[config.mk]
export PLATFORM = ihp-sg13g2
export DESIGN_NAME = mem_access_unit_flat
export DESIGN_NICKNAME = d
export VERILOG_FILES = /design/src/rtl/mem_access_unit_pkg.sv /design/src/rtl/mem_access_unit_if.sv /design/src/rtl/mem_access_unit_sram_phase_timer.sv /design/src/rtl/mem_access_unit.sv /design/src/flat_wrapper.sv
export SDC_FILE = /design/constraint.sdc
export NUM_CORES = 1
export LEC_CHECK = 0
export BUFFER_PORTS_ARGS = -buffer_cell sg13g2_buf_2
export CORE_MARGIN = 18
export CORE_UTILIZATION = 58
export CTS_CLUSTER_DIAMETER = 30
export CTS_CLUSTER_SIZE = 8
export DETAILED_ROUTE_END_ITERATION = 16
export PLACE_DENSITY_LB_ADDON = 0.1
export SLEW_MARGIN = 20
export SYNTH_ARGS = -nofsm -noshare
export SYNTH_HDL_FRONTEND = slang
export SYNTH_HIERARCHICAL = 1
export SYNTH_SLANG_ARGS = --single-unit
export TNS_END_PERCENT = 10
[constraint.sdc]
create_clock -name clk -period 2.8 [get_ports clk]
set_input_delay 0.56 -clock clk [delete_from_list [all_inputs] [get_ports clk]]
set_output_delay 0.56 -clock clk [all_outputs]
set_load 0.01 [all_outputs]
[src/rtl/mem_access_unit_pkg.sv]
// Shared definitions for the memory-stage access unit: FSM state encoding,
// SRAM geometry and default configuration values.
package mem_pkg;

  localparam int unsigned SRAM_AW = 18;
  localparam int unsigned SRAM_DW = 16;

  localparam logic [31:0] ADDR_BASE_DEFAULT   = 32'd1024;
  localparam int unsigned WAIT_CYCLES_DEFAULT = 2;

  typedef enum logic [1:0] {
    IDLE,
    LOW,
    HIGH,
    DONE
  } mem_state_t;

  // Half-word SRAM address for one phase of a word access.
  function automatic logic [SRAM_AW-1:0] half_addr(input logic [SRAM_AW-2:0] word,
                                                   input logic upper);
    return {word, upper};
  endfunction

endpackage

[src/rtl/mem_access_unit_if.sv]
// Off-chip SRAM bus between the access unit (master) and the memory (slave).
interface mem_access_unit_if;
  import mem_pkg::*;

  logic [SRAM_AW-1:0] SRAM_ADDR;
  logic               SRAM_WE_N;
  logic [SRAM_DW-1:0] SRAM_DQ_OUT;
  logic               SRAM_DQ_OE;
  logic [SRAM_DW-1:0] SRAM_DQ_IN;

  modport master (
    output SRAM_ADDR,
    output SRAM_WE_N,
    output SRAM_DQ_OUT,
    output SRAM_DQ_OE,
    input  SRAM_DQ_IN
  );

  modport slave (
    input  SRAM_ADDR,
    input  SRAM_WE_N,
    input  SRAM_DQ_OUT,
    input  SRAM_DQ_OE,
    output SRAM_DQ_IN
  );

endinterface

[src/rtl/mem_access_unit_sram_phase_timer.sv]
// Wait-state timer for one SRAM half-word phase. Loaded with WAIT_CYCLES on
// phase entry; phase_last flags the final cycle of the phase.
module sram_phase_timer #(
  parameter int unsigned WAIT_CYCLES = 2
) (
  input  logic clk,
  input  logic rst,
  input  logic load,
  output logic phase_last
);

  localparam logic [2:0] LOAD_VAL = 3'(WAIT_CYCLES);

  logic [2:0] count;

  // Down-counter: reload on phase entry, otherwise count to zero and hold.
  always_ff @(posedge clk) begin
    if (!rst) begin
      count <= '0;
    end else if (load) begin
      count <= LOAD_VAL;
    end else if (count != '0) begin
      count <= count - 3'd1;
    end
  end

  assign phase_last = (count == '0);

endmodule

[src/rtl/mem_access_unit.sv]
// Memory-stage access unit: each 32-bit load/store is split into two 16-bit
// SRAM phases (low half, then high half) while the pipeline is frozen.
// Optional feature macro: MEM_BOUNDS_CHECK_EN (rejects misaligned or
// below-base addresses and reports addr_err instead of touching SRAM).
module mem_access_unit
  import mem_pkg::*;
#(
  parameter int unsigned WAIT_CYCLES = WAIT_CYCLES_DEFAULT,
  parameter logic [31:0] ADDR_BASE   = ADDR_BASE_DEFAULT
) (
  input  logic              clk,
  input  logic              rst,
  input  logic              MEM_R_EN,
  input  logic              MEM_W_EN,
  input  logic [31:0]       ALU_result,
  input  logic [31:0]       ST_val,
  output logic [31:0]       read_data,
  output logic              ready,
  output logic              freeze,
  output logic              addr_err,
  mem_access_unit_if.master sram
);

  mem_state_t         state;
  logic               req;
  logic [31:0]        offset;
  logic [SRAM_AW-2:0] word_addr;
  logic               violation;
  logic               op_write;
  logic [SRAM_AW-2:0] addr_q;
  logic [15:0]        st_hi_q;
  logic               timer_load;
  logic               phase_last;
  logic               unused_addr_bits;

  assign req = MEM_R_EN | MEM_W_EN;

  // Byte address relative to the data-memory base; bits above the SRAM
  // word range are dropped so out-of-range addresses wrap.
  assign offset           = ALU_result - ADDR_BASE;
  assign word_addr        = offset[SRAM_AW:2];
  assign unused_addr_bits = ^{offset[31:SRAM_AW+1], offset[1:0]};

`ifdef MEM_BOUNDS_CHECK_EN
  logic err_q;
  assign violation = (ALU_result < ADDR_BASE) | (ALU_result[1:0] != 2'b00);
  assign addr_err  = (state == DONE) & err_q;
`else
  assign violation = 1'b0;
  assign addr_err  = 1'b0;
`endif

  assign ready  = (state == DONE) | ((state == IDLE) & ~req);
  assign freeze = req & ~ready;

  // Reload the wait-state timer on entry to each half-word phase.
  assign timer_load = ((state == IDLE) & req & ~violation) |
                      ((state == LOW) & phase_last);

  sram_phase_timer #(
    .WAIT_CYCLES(WAIT_CYCLES)
  ) u_timer (
    .clk       (clk),
    .rst       (rst),
    .load      (timer_load),
    .phase_last(phase_last)
  );

  // Access FSM with registered SRAM strobes; read halves are captured on the
  // last cycle of their phase.
  always_ff @(posedge clk) begin
    if (!rst) begin
      state            <= IDLE;
      op_write         <= 1'b0;
      addr_q           <= '0;
      st_hi_q          <= '0;
      read_data        <= '0;
      sram.SRAM_ADDR   <= '0;
      sram.SRAM_WE_N   <= 1'b1;
      sram.SRAM_DQ_OUT <= '0;
      sram.SRAM_DQ_OE  <= 1'b0;
`ifdef MEM_BOUNDS_CHECK_EN
      err_q            <= 1'b0;
`endif
    end else begin
      unique case (state)
        IDLE: begin
          if (req) begin
            op_write <= MEM_W_EN;
            addr_q   <= word_addr;
            st_hi_q  <= ST_val[31:16];
`ifdef MEM_BOUNDS_CHECK_EN
            err_q    <= violation;
`endif
            if (violation) begin
              state     <= DONE;
              read_data <= '0;
            end else begin
              state            <= LOW;
              sram.SRAM_ADDR   <= half_addr(word_addr, 1'b0);
              sram.SRAM_WE_N   <= ~MEM_W_EN;
              sram.SRAM_DQ_OE  <= MEM_W_EN;
              sram.SRAM_DQ_OUT <= ST_val[15:0];
            end
          end
        end
        LOW: begin
          if (phase_last) begin
            if (!op_write) begin
              read_data[15:0] <= sram.SRAM_DQ_IN;
            end
            state            <= HIGH;
            sram.SRAM_ADDR   <= half_addr(addr_q, 1'b1);
            sram.SRAM_DQ_OUT <= st_hi_q;
          end
        end
        HIGH: begin
          if (phase_last) begin
            if (!op_write) begin
              read_data[31:16] <= sram.SRAM_DQ_IN;
            end
            state           <= DONE;
            sram.SRAM_WE_N  <= 1'b1;
            sram.SRAM_DQ_OE <= 1'b0;
          end
        end
        DONE: begin
          state <= IDLE;
        end
        default: begin
          state <= IDLE;
        end
      endcase
    end
  end

endmodule

[src/flat_wrapper.sv]
// flat-port wrapper written by rule: the top's interface ports become plain ports
module mem_access_unit_flat import mem_pkg::*;
#(
  parameter int unsigned WAIT_CYCLES = WAIT_CYCLES_DEFAULT,
  parameter logic [31:0] ADDR_BASE   = ADDR_BASE_DEFAULT
)
  (clk, rst, MEM_R_EN, MEM_W_EN, ALU_result, ST_val, read_data, ready, freeze, addr_err, sram_SRAM_ADDR, sram_SRAM_WE_N, sram_SRAM_DQ_OUT, sram_SRAM_DQ_OE, sram_SRAM_DQ_IN);
  mem_access_unit_if sram_i ();
  input  logic clk;
  input  logic rst;
  input  logic MEM_R_EN;
  input  logic MEM_W_EN;
  input  logic [31:0] ALU_result;
  input  logic [31:0] ST_val;
  output logic [31:0] read_data;
  output logic ready;
  output logic freeze;
  output logic addr_err;
  output wire logic [$bits(sram_i.SRAM_ADDR)-1:0] sram_SRAM_ADDR;
  output wire logic [$bits(sram_i.SRAM_WE_N)-1:0] sram_SRAM_WE_N;
  output wire logic [$bits(sram_i.SRAM_DQ_OUT)-1:0] sram_SRAM_DQ_OUT;
  output wire logic [$bits(sram_i.SRAM_DQ_OE)-1:0] sram_SRAM_DQ_OE;
  input wire logic [$bits(sram_i.SRAM_DQ_IN)-1:0] sram_SRAM_DQ_IN;
  assign sram_SRAM_ADDR = sram_i.SRAM_ADDR;
  assign sram_SRAM_WE_N = sram_i.SRAM_WE_N;
  assign sram_SRAM_DQ_OUT = sram_i.SRAM_DQ_OUT;
  assign sram_SRAM_DQ_OE = sram_i.SRAM_DQ_OE;
  assign sram_i.SRAM_DQ_IN = sram_SRAM_DQ_IN;
  mem_access_unit #(.WAIT_CYCLES(WAIT_CYCLES), .ADDR_BASE(ADDR_BASE)) u_core (.clk(clk), .rst(rst), .MEM_R_EN(MEM_R_EN), .MEM_W_EN(MEM_W_EN), .ALU_result(ALU_result), .ST_val(ST_val), .read_data(read_data), .ready(ready), .freeze(freeze), .addr_err(addr_err), .sram(sram_i));
endmodule
==> results of run 1 <==
[per-layer routing]
layer | vias to the layer above | part of all wire | track usage
Metal5 | - | 0 | 0
Metal4 | 0 | 0.012 | 0.00187
Metal3 | 50 | 0.44 | 0.150
Metal2 | 1910 | 0.55 | 0.234
Metal1 | 2320 | - | -
[kinds of logic (layout without fill, tap and decap cells)]
family,count (synthesis),count (layout),share of synthesized area
AOI/OAI and AO/OA,99,99,0.115
other,3,108,0.00228
and+or+nand+nor,244,244,0.222
buffers and inverters,54,221,0.0656
DFF,107,107,0.548
muxes,20,20,0.0379
xor gates and xnor gates,6,6,0.00910
[final cells by class]
cell class / count / area (um2) / share of cell area
Tie cell: 108 / 784 / 0.0664
Clock inverter: 5 / 27.2 / 0.00230
Clock buffer: 17 / 392 / 0.0332
Multi-Input combinational cell: 369 / 3680 / 0.311
Timing Repair Buffer: 193 / 1650 / 0.140
Sequential cell: 107 / 5240 / 0.444
Inverter: 6 / 32.7 / 0.00277
[where the power goes]
part           internal, mW  switching, mW
Combinational         0.330          0.400
Sequential             2.33         0.0711
Clock                 0.437          0.359
Total                  3.10          0.831
[cells in the mapped netlist (all sizes together)]
cell	number	share of area
xor2	4	0.0061
or2	5	0.0047
a21oi	52	0.055
a22oi	2	0.0023
a21o	2	0.0027
a221oi	25	0.038
dfrbpq	107	0.55
buf	48	0.062
inv	6	0.0034
nor3	34	0.033
nor4	4	0.0046
tielo	1	0.00076
nor2	14	0.011
nor2b	28	0.027
nand2	78	0.063
or4	1	0.0015
nand3b	1	0.0013
o21ai	18	0.017
nand2b	21	0.020
and2	46	0.044
nand3	9	0.0085
and3	1	0.0013
mux2	20	0.038
xnor2	2	0.0030
or3	2	0.0027
tiehi	2	0.0015
[worst paths after layout]
| path | slack, ns | cells past startpoint | to |
|---|---|---|---|
| worst min register to register | 0.30 | 2 | u_core/st_hi_q[15]$_SDFFE_PN0P_ |
| worst max-delay path | 1.06 | 7 | u_core/sram.SRAM_ADDR[6]$_SDFFE_PN0P_ |
| worst min-delay path | 0.30 | 2 | u_core/st_hi_q[15]$_SDFFE_PN0P_ |
| worst max register to register | 1.06 | 7 | u_core/sram.SRAM_ADDR[6]$_SDFFE_PN0P_ |
[sequential cells by signal (all words and copies together) (netlist names), 2 cells and up]
name,cells
u_core/st_hi_q,16
u_core/sram.SRAM_DQ_OUT,16
u_core/addr_q,17
u_core/u_timer/count,3
u_core/sram.SRAM_ADDR,18
u_core/state,2
u_core/read_data,32
[worst max-delay path, cell delays in order, from the launching register on]
cell	delay [ns]
dfrbpq_1	0.21
nor3_1	0.36
nand2_1	0.29
buf_1	0.20
buf_1	0.13
buf_1	0.17
a221oi_1	0.18
nor3_1	0.07
[per-stage QoR]
step                      worst slack [ns]  area [um2]   util
final                                 1.06       11800  0.739
after global routing                 0.916       11800  0.739
after CTS                             1.07       11800  0.739
after detailed placement             0.986       11400  0.712
after global placement                1.02       11400  0.712
after floorplan                       1.35       10300      -
==> metrics, run 1 <==
status=complete, but fails checks; Fin. Hold Viols=0; Metal3 wire length=~8300 um; WL per Instance=23.5 um; CTS Buf Count=17; first-pass GRT wire length=29200 um; Post-Route Skew=around 0.005 ns; # nets final=around 890; DR WL Metal4=~230 um; Well Taps=0; most common cell after layout, fill and taps aside=buf_2; Row Count=33; DRC Markers=0; Static Leak=around 320 nW; deepest clock path buffer count=2; Clock Latency Late Sink=~0.34 ns; Die ar.=approximately 27000 um2; worst hold start=u_core/st_hi_q[15]$_SDFFE_PN0P_; Hold Slack=0.301 ns; initial antenna violation count=0; die width=between 150 and 200 um; ant diodes=0; Post-CTS Setup Bufs=0; fill count=747; Synth Cell Area=9570 um2; max-fanout violation count=1; PD cells=approximately 330 nW/um2; final non-filler cell total=805; GPL Wtd Cong=~0.52; unrepaired setup endpoints after global routing=false; Worst-path clk slew=~0.04 ns; clock root buffer=buf_4; f_max=~580 MHz; initial core utilization=0.599; worst setup path category=flip-flop to flip-flop; Core Region=~16000 um2; most frequent cells in the layout=buf_2, dfrbpq_1, tiehi; PortBufs=about 140; Total Neg Setup Slack=0 ns; Overflow after GRT=0; via count=roughly 4300; final worst-path cycle share=0.621; Sinks on Clock Net=about 110; Critical Path End Type=flip-flop; count of cell types in the netlist=34; die height=roughly 160 um; total power=~3.9 mW; pin count of the biggest net entering global routing=17; WP data arrival=1.95 ns; Final HPWL DP=about 15000 um; Tmin final=between 1.5 and 2 ns; share of layout cells above drive strength 1=0.224; Layout Area Growth over Synthesis=23.4%; Mean Syn Cell Area=~18 um2; Max Cap Viol=0; DP Cell Count=783; DRT Pass-1 Iters=4; Hold Crit Class=flip-flop to flip-flop; Cells after Synth=about 530; Top Ports=155; Yosys warning count=5; Pins Over Slew Limit=0; failing checks=max-fanout violations; RR Startpoint=u_core/u_timer/count[0]$_SDFFE_PP0P_; worst slew pin tran=0.412 ns; wire length on Metal2=around 10000 um; CTS tree=done; CTS H-tree depth=4; initial DRC count=around 200; Critical Path Start=u_core/u_timer/count[0]$_SDFFE_PP0P_; final wirelength=around 19000 um; Peak VDD IR=between 0.003 and 0.004 V; Critical Path RT=around 3.0 ns; worst-path fanout max=8; post-synthesis sequential area ratio=0.548; Rel. slew slack=0.836; CP startpoint kind=flip-flop; GR Util All Layers=0.0941; Setup violations, final=0; post-CTS resize count=0; average vias per placed instance=5.32; post-route antenna net violation count=0; vias in the first global route=~4500; Synth Register Bits=between 100 and 150; Post-CTS Hold Fix Bufs=0
(Power assumes the default switching activity.)
==> inputs of run 2 (changes only) <==
CORE_UTILIZATION = 48   (was 58)
clock period = 1.49 ns   (was 2.8 ns; I/O delays follow)
==> metrics, run 2 (synthesized netlist as in run 1, its figures left out) <==
max-fanout violation count=1 (unchanged); Post-CTS Hold Fix Bufs=0 (unchanged); worst-path fanout max=8 (unchanged); deepest clock path buffer count=2 (unchanged); worst slew pin tran=0.319 ns (-0.0928 ns); worst setup path category=flip-flop to flip-flop; largest reg by FF count=u_core/read_data; Critical Path RT=1.65 ns (-1.37 ns); die width=177 um (+7.8%); ant diodes=0 (unchanged); Die ar.=31400 um2 (+16%); Layout Area Growth over Synthesis=28.5%; # nets final=896 (+1.1%); clock root buffer=buf_8; Setup violations, final=0 (unchanged); status=complete, but fails checks; post-CTS resize count=0 (unchanged); WL per Instance=23.8 um (+1.6%); WP data arrival=1.48 ns (-0.47 ns); die height=177 um (+7.8%); DRC Markers=0 (unchanged); initial core utilization=0.486 (-0.112); Tmin final=1.33 ns (-0.412 ns); Hold Path Stages=3 (+1); first-pass GRT wire length=30600 um (+4.6%); cell area after placement=11500 um2 (+1.1%); initial antenna violation count=0 (unchanged); Peak VDD IR=0.0158 V (+340%); f_max=754 MHz (+31%); Fin. Hold Viols=0 (unchanged); registers with the most flip-flops=u_core/read_data: 32 flops, u_core/sram.SRAM_ADDR: 18 flops, u_core/addr_q: 17 flops; PortBufs=138 (unchanged); FF/Latch Area=5240 um2 (unchanged); Largest register FFs=32 (unchanged); Hold Crit Class=primary input to flip-flop; Row Count=37 (+12%); Total Neg Setup Slack=0 ns (unchanged); Post-Route Skew=0.00747 ns (+0.00237 ns); unrepaired setup endpoints after global routing=false; GPL Wtd Cong=0.524 (+0.50%); Overflow after GRT=0 (unchanged); Critical Path End Type=flip-flop; most frequent cells in the layout=buf_2, dfrbpq_1, tiehi; PD cells=681 nW/um2 (+100%); Core Region=19700 um2 (+23%); vias in the first global route=4645 (+2.9%); Multi-input gate area=3680 um2 (about the same); initial DRC count=185 (-7.0%); Final HPWL DP=15600 um (+1.0%); final wirelength=19400 um (+2.9%); Top Ports=155 (unchanged); Reg2Reg Depth=7 (unchanged); Clock Latency Late Sink=0.30 ns (-0.04 ns); Finished Cell Area=12300 um2 (+4.1%); pin count of the biggest net entering global routing=17 (unchanged); CTS Buf Count=17 (unchanged); CP startpoint kind=flip-flop; most common cell after layout, fill and taps aside=buf_2; CTS H-tree depth=4 (unchanged); final worst-path cycle share=0.890 (+0.269); DRT Pass-1 Iters=4 (unchanged); Rel. slew slack=0.873 (+0.0370); share of layout cells above drive strength 1=0.237 (+0.0132); Pins Over Slew Limit=0 (unchanged); average vias per placed instance=5.30 (-0.30%); Worst-path clk slew=0.03 ns (about the same); via count=4320 (+0.93%); fill count=1019 (+36%); CTS tree=done; Well Taps=0 (unchanged); GR Util All Layers=0.0856 (-0.00856); Post-CTS Setup Bufs=0 (unchanged); post-route antenna net violation count=0 (unchanged); Sinks on Clock Net=107 (unchanged); Static Leak=534 nW (+65%); Max Cap Viol=0 (unchanged); failing checks=max-fanout violations
[run 2: final cells by class]
type / instances / share of cell area
Clock buffer: 17 / 0.0609
Multi-Input combinational cell: 369 / 0.299
Timing Repair Buffer: 203 / 0.145
Clock inverter: 5 / 0.00221
Tie cell: 108 / 0.0637
Inverter: 6 / 0.00266
Sequential cell: 107 / 0.426
[run 2: path summary, 6_finish.rpt]
path	to	startpoint	slack, ns
worst min-delay path	u_core/read_data[14]$_SDFFE_PN0P_	sram_SRAM_DQ_IN[14]	0.17
worst max-delay path	u_core/sram.SRAM_DQ_OUT[10]$_SDFFE_PN0P_	u_core/u_timer/count[0]$_SDFFE_PP0P_	0.16
worst min register to register	u_core/sram.SRAM_ADDR[15]$_SDFFE_PN0P_	u_core/sram.SRAM_ADDR[15]$_SDFFE_PN0P_	0.29
worst max register to register	u_core/sram.SRAM_DQ_OUT[10]$_SDFFE_PN0P_	u_core/u_timer/count[0]$_SDFFE_PP0P_	0.16
[run 2: worst max-delay path, stage by stage (launching register included)]
cell	delay [ns]
dfrbpq_1	0.21
nor3_1	0.17
buf_1	0.18
a22oi_1	0.12
buf_1	0.14
buf_1	0.15
nor2b_1	0.11
nor3_1	0.10
[run 2: routing by layer]
metal | up-vias | track usage | wire length [um] | share of wire
Metal2 | 1905 | 0.219 | 10500 | 0.54
Metal1 | 2346 | - | - | -
Metal5 | - | 0 | 0 | 0
Metal3 | 69 | 0.133 | 8570 | 0.44
Metal4 | 0 | 0 | 379 | 0.020
[run 2: metrics by stage]
| step | std cells | util | setup WS [ns] | hold slack, ns | power [mW] |
|---|---|---|---|---|---|
| floorplan | 638 | - | 0.297 | 0.277 | 5.53 |
| global placement | 793 | 0.586 | 0.194 | 0.276 | 5.94 |
| detailed placement | 793 | 0.586 | 0.136 | 0.280 | 5.98 |
| CTS | 815 | 0.625 | 0.119 | 0.151 | 8.45 |
| global route | 815 | 0.625 | 0.0119 | 0.150 | 8.73 |
| finish | 815 | 0.625 | 0.163 | 0.172 | 8.38 |
[run 2: power by group]
group | total (mW) | switching [mW] | internal, mW
logic | 1.42 | 0.763 | 0.659
clock network | 2.44 | 0.820 | 1.62
registers | 4.52 | 0.129 | 4.39
==> inputs of run 3 (changes only) <==
SYNTH_HIERARCHICAL = unset   (was 1)
==> metrics, run 3 <==
status=complete, but fails checks; failing checks=max-fanout violations; initial DRC count=151 (-18%); Total Neg Setup Slack=0 ns (unchanged); Synth Register Bits=107 (unchanged); Final HPWL DP=15000 um (-3.4%); worst slew pin tran=0.340 ns (+0.0211 ns); WL per Instance=23.3 um (-2.4%); post-synthesis sequential area ratio=0.558 (+0.0106); Critical Path RT=1.19 ns (-0.46 ns); Worst-path clk slew=0.03 ns (about the same); Largest register FFs=32 (unchanged); share of layout cells above drive strength 1=0.249 (+0.0123); worst setup path category=flip-flop to primary output; initial core utilization=0.496 (+0.00911); Rel. slew slack=0.864 (-0.00840); Slowest-stage cell, CP=dfrbpq_1; Layout Area Growth over Synthesis=30.2%; Tmin final=1.36 ns (+0.0361 ns); # nets final=880 (-1.8%); DP Cell Count=777 (-2.0%); Hold Crit Class=primary input to flip-flop; area leader, netlist=dfrbpq_1; initial antenna violation count=0 (unchanged); Setup violations, final=0 (unchanged); count of cell types in the netlist=33 (-2.9%); Row Count=36 (-2.7%); Multi-input gate area=3610 um2 (-1.8%); Mean Syn Cell Area=18.1 um2 (+0.75%); final non-filler cell total=799 (-2.0%); Seq pwr share=0.546 (+0.007); Cell Chain, Critical Path=nor2b_1 > buf_1 > nor3_1 > buf_2; Overflow after GRT=0 (unchanged); vias in the first global route=4361 (-6.1%); final worst-path cycle share=0.915 (+0.0242); DRC Markers=0 (unchanged); die height=176 um (-0.76%); CP startpoint kind=flip-flop; die width=176 um (-0.76%); largest reg by FF count=u_core.read_data; post-route antenna net violation count=0 (unchanged); Cells after Synth=519 (-2.6%); ant diodes=0 (unchanged); Max Cap Viol=0 (unchanged); GPL Wtd Cong=0.542 (+3.4%); Well Taps=0 (unchanged); FF/Latch Area=5240 um2 (unchanged); Most used DFF post-synth=dfrbpq_1; first-pass GRT wire length=28900 um (-5.6%); Sinks on Clock Net=107 (unchanged); Synth top area share=0.558 (+0.0106); final wirelength=18600 um (-4.3%); Static Leak=497 nW (-7.1%); most frequent cell after synthesis=dfrbpq_1; unrepaired setup endpoints after global routing=false; GR Util All Layers=0.0826 (-0.00292); Die ar.=30900 um2 (-1.5%); pin count of the biggest net entering global routing=17 (unchanged); Pins Over Slew Limit=0 (unchanged); deepest clock path buffer count=2 (unchanged); most common cell after layout, fill and taps aside=buf_2; internal power=6.67 mW (+0.11%); Critical Path End Type=primary output; switching share of power=0.197 (-0.00773); most frequent cells in the layout=buf_2, dfrbpq_1, tiehi; CTS H-tree depth=4 (unchanged); Top delay family on crit path=flip-flops; Core Region=18900 um2 (-3.7%); Post-CTS Setup Bufs=0 (unchanged); Fin. Hold Viols=0 (unchanged); Yosys warning count=1 (-4); clock root buffer=buf_8; post-CTS resize count=0 (unchanged); Peak VDD IR=0.0138 V (-13%); synth top area cells=dfrbpq_1, nand2_1, a21oi_1; DRT Pass-1 Iters=4 (unchanged); CTS Buf Count=17 (unchanged); worst-path fanout max=8 (unchanged); CP bufs+invs=2 (-1); via count=4155 (-3.8%); max-fanout violation count=1 (unchanged); CTS tree=done; Clock power frac=0.292 (about the same); top cells by count, synth=dfrbpq_1, nand2_1, a21oi_1; Psw=1.63 mW (-4.6%); PD cells=679 nW/um2 (-0.25%); WP data arrival=1.06 ns (-0.42 ns); biggest cell delay along the critical path=0.27 ns (+0.06 ns); Clock Latency Late Sink=0.30 ns (about the same); Core Util, Final=0.645 (+0.0201); PortBufs=138 (unchanged); Logic pwr share=0.162 (-0.008); Top Ports=155 (unchanged); Synth Cell Area=9390 um2 (-1.9%); registers with the most flip-flops=u_core.read_data: 32 flops, u_core.sram.SRAM_ADDR: 18 flops, u_core.addr_q: 17 flops; fill count=955 (-6.3%); Post-Route Skew=0.00927 ns (+0.00180 ns); Post-CTS Hold Fix Bufs=0 (unchanged); average vias per placed instance=5.20 (-1.9%); f_max=734 MHz (-2.7%)
-- run 3: cell types whose count changed after synthesis, moves of 16 or more --
cell      before  now
a21o_1         2   28
nor2b_1       27    3
nor3_1        33    9
a221oi_1      25    3
and2_1        46   28
nand2b_1      21   39
a21oi_1       42   59
nand2_1       68   84
-- run 3: layout make-up --
cell class	count	share of cell area
Clock inverter	5	0.00223
Multi-Input combinational cell	362	0.296
Clock buffer	17	0.0613
Timing Repair Buffer	194	0.145
Tie cell	108	0.0641
Sequential cell	107	0.429
Inverter	6	0.00267
-- run 3: power groups by stage --
| stage | sequential [mW] | combinational (mW) | clock, mW |
|---|---|---|---|
| 3_3_place_gp | 4.56 | 1.33 | 0 |
| 2_1_floorplan | 4.58 | 0.838 | 0 |
| 4_1_cts | 4.54 | 1.36 | 2.48 |
| 3_5_place_dp | 4.57 | 1.35 | 0 |
| 5_1_grt | 4.57 | 1.49 | 2.58 |
| 6_report | 4.53 | 1.35 | 2.42 |
-- run 3: metal layers --
metal / track usage / vias to the layer above / routed length (um)
Metal1: - / 2269 / -
Metal2: 0.207 / 1818 / 9830
Metal3: 0.132 / 68 / 8480
Metal4: 0 / 0 / 273
Metal5: 0 / - / 0
-- run 3: tightest hold or removal path, stage by stage --
cell     delay (ns)
buf_2          0.06
nand2_1        0.03
a21oi_1        0.05
-- run 3: final timing paths --
check,slack (ns),endpoint,cells after the start,startpoint
setup / recovery,0.13,ready,4,u_core.state[0]$_SDFFE_PN0P_
hold / removal,0.17,u_core.st_hi_q[11]$_SDFFE_PN0P_,3,ST_val[27]
setup reg to reg,0.16,u_core.read_data[15]$_SDFFE_PN0P_,5,u_core.state[0]$_SDFFE_PN0P_
hold reg to reg,0.29,u_core.sram.SRAM_ADDR[10]$_SDFFE_PN0P_,2,u_core.sram.SRAM_ADDR[10]$_SDFFE_PN0P_
-- run 3: cell families (layout without fill, tap and decap cells) --
kind of cell	Yosys count	in the layout	synth area share
compound gates	125	125	0.140
mux	25	25	0.0483
other cells	2	108	0.00155
flops	107	107	0.558
simple gates	207	207	0.189
buf+inv	48	222	0.0551
xor+xnor	5	5	0.00773
-- run 3: metrics by stage --
stage | area, um2 | hold WS [ns] | worst slack (ns) | total power, mW
final | 12200 | 0.174 | 0.127 | 8.30
after global routing | 12200 | 0.145 | 0.0276 | 8.64
after CTS | 12200 | 0.154 | 0.110 | 8.38
after detailed placement | 11400 | 0.284 | 0.0730 | 5.92
after global placement | 11400 | 0.283 | 0.0818 | 5.89
after floorplan | 10200 | 0.277 | 0.373 | 5.42
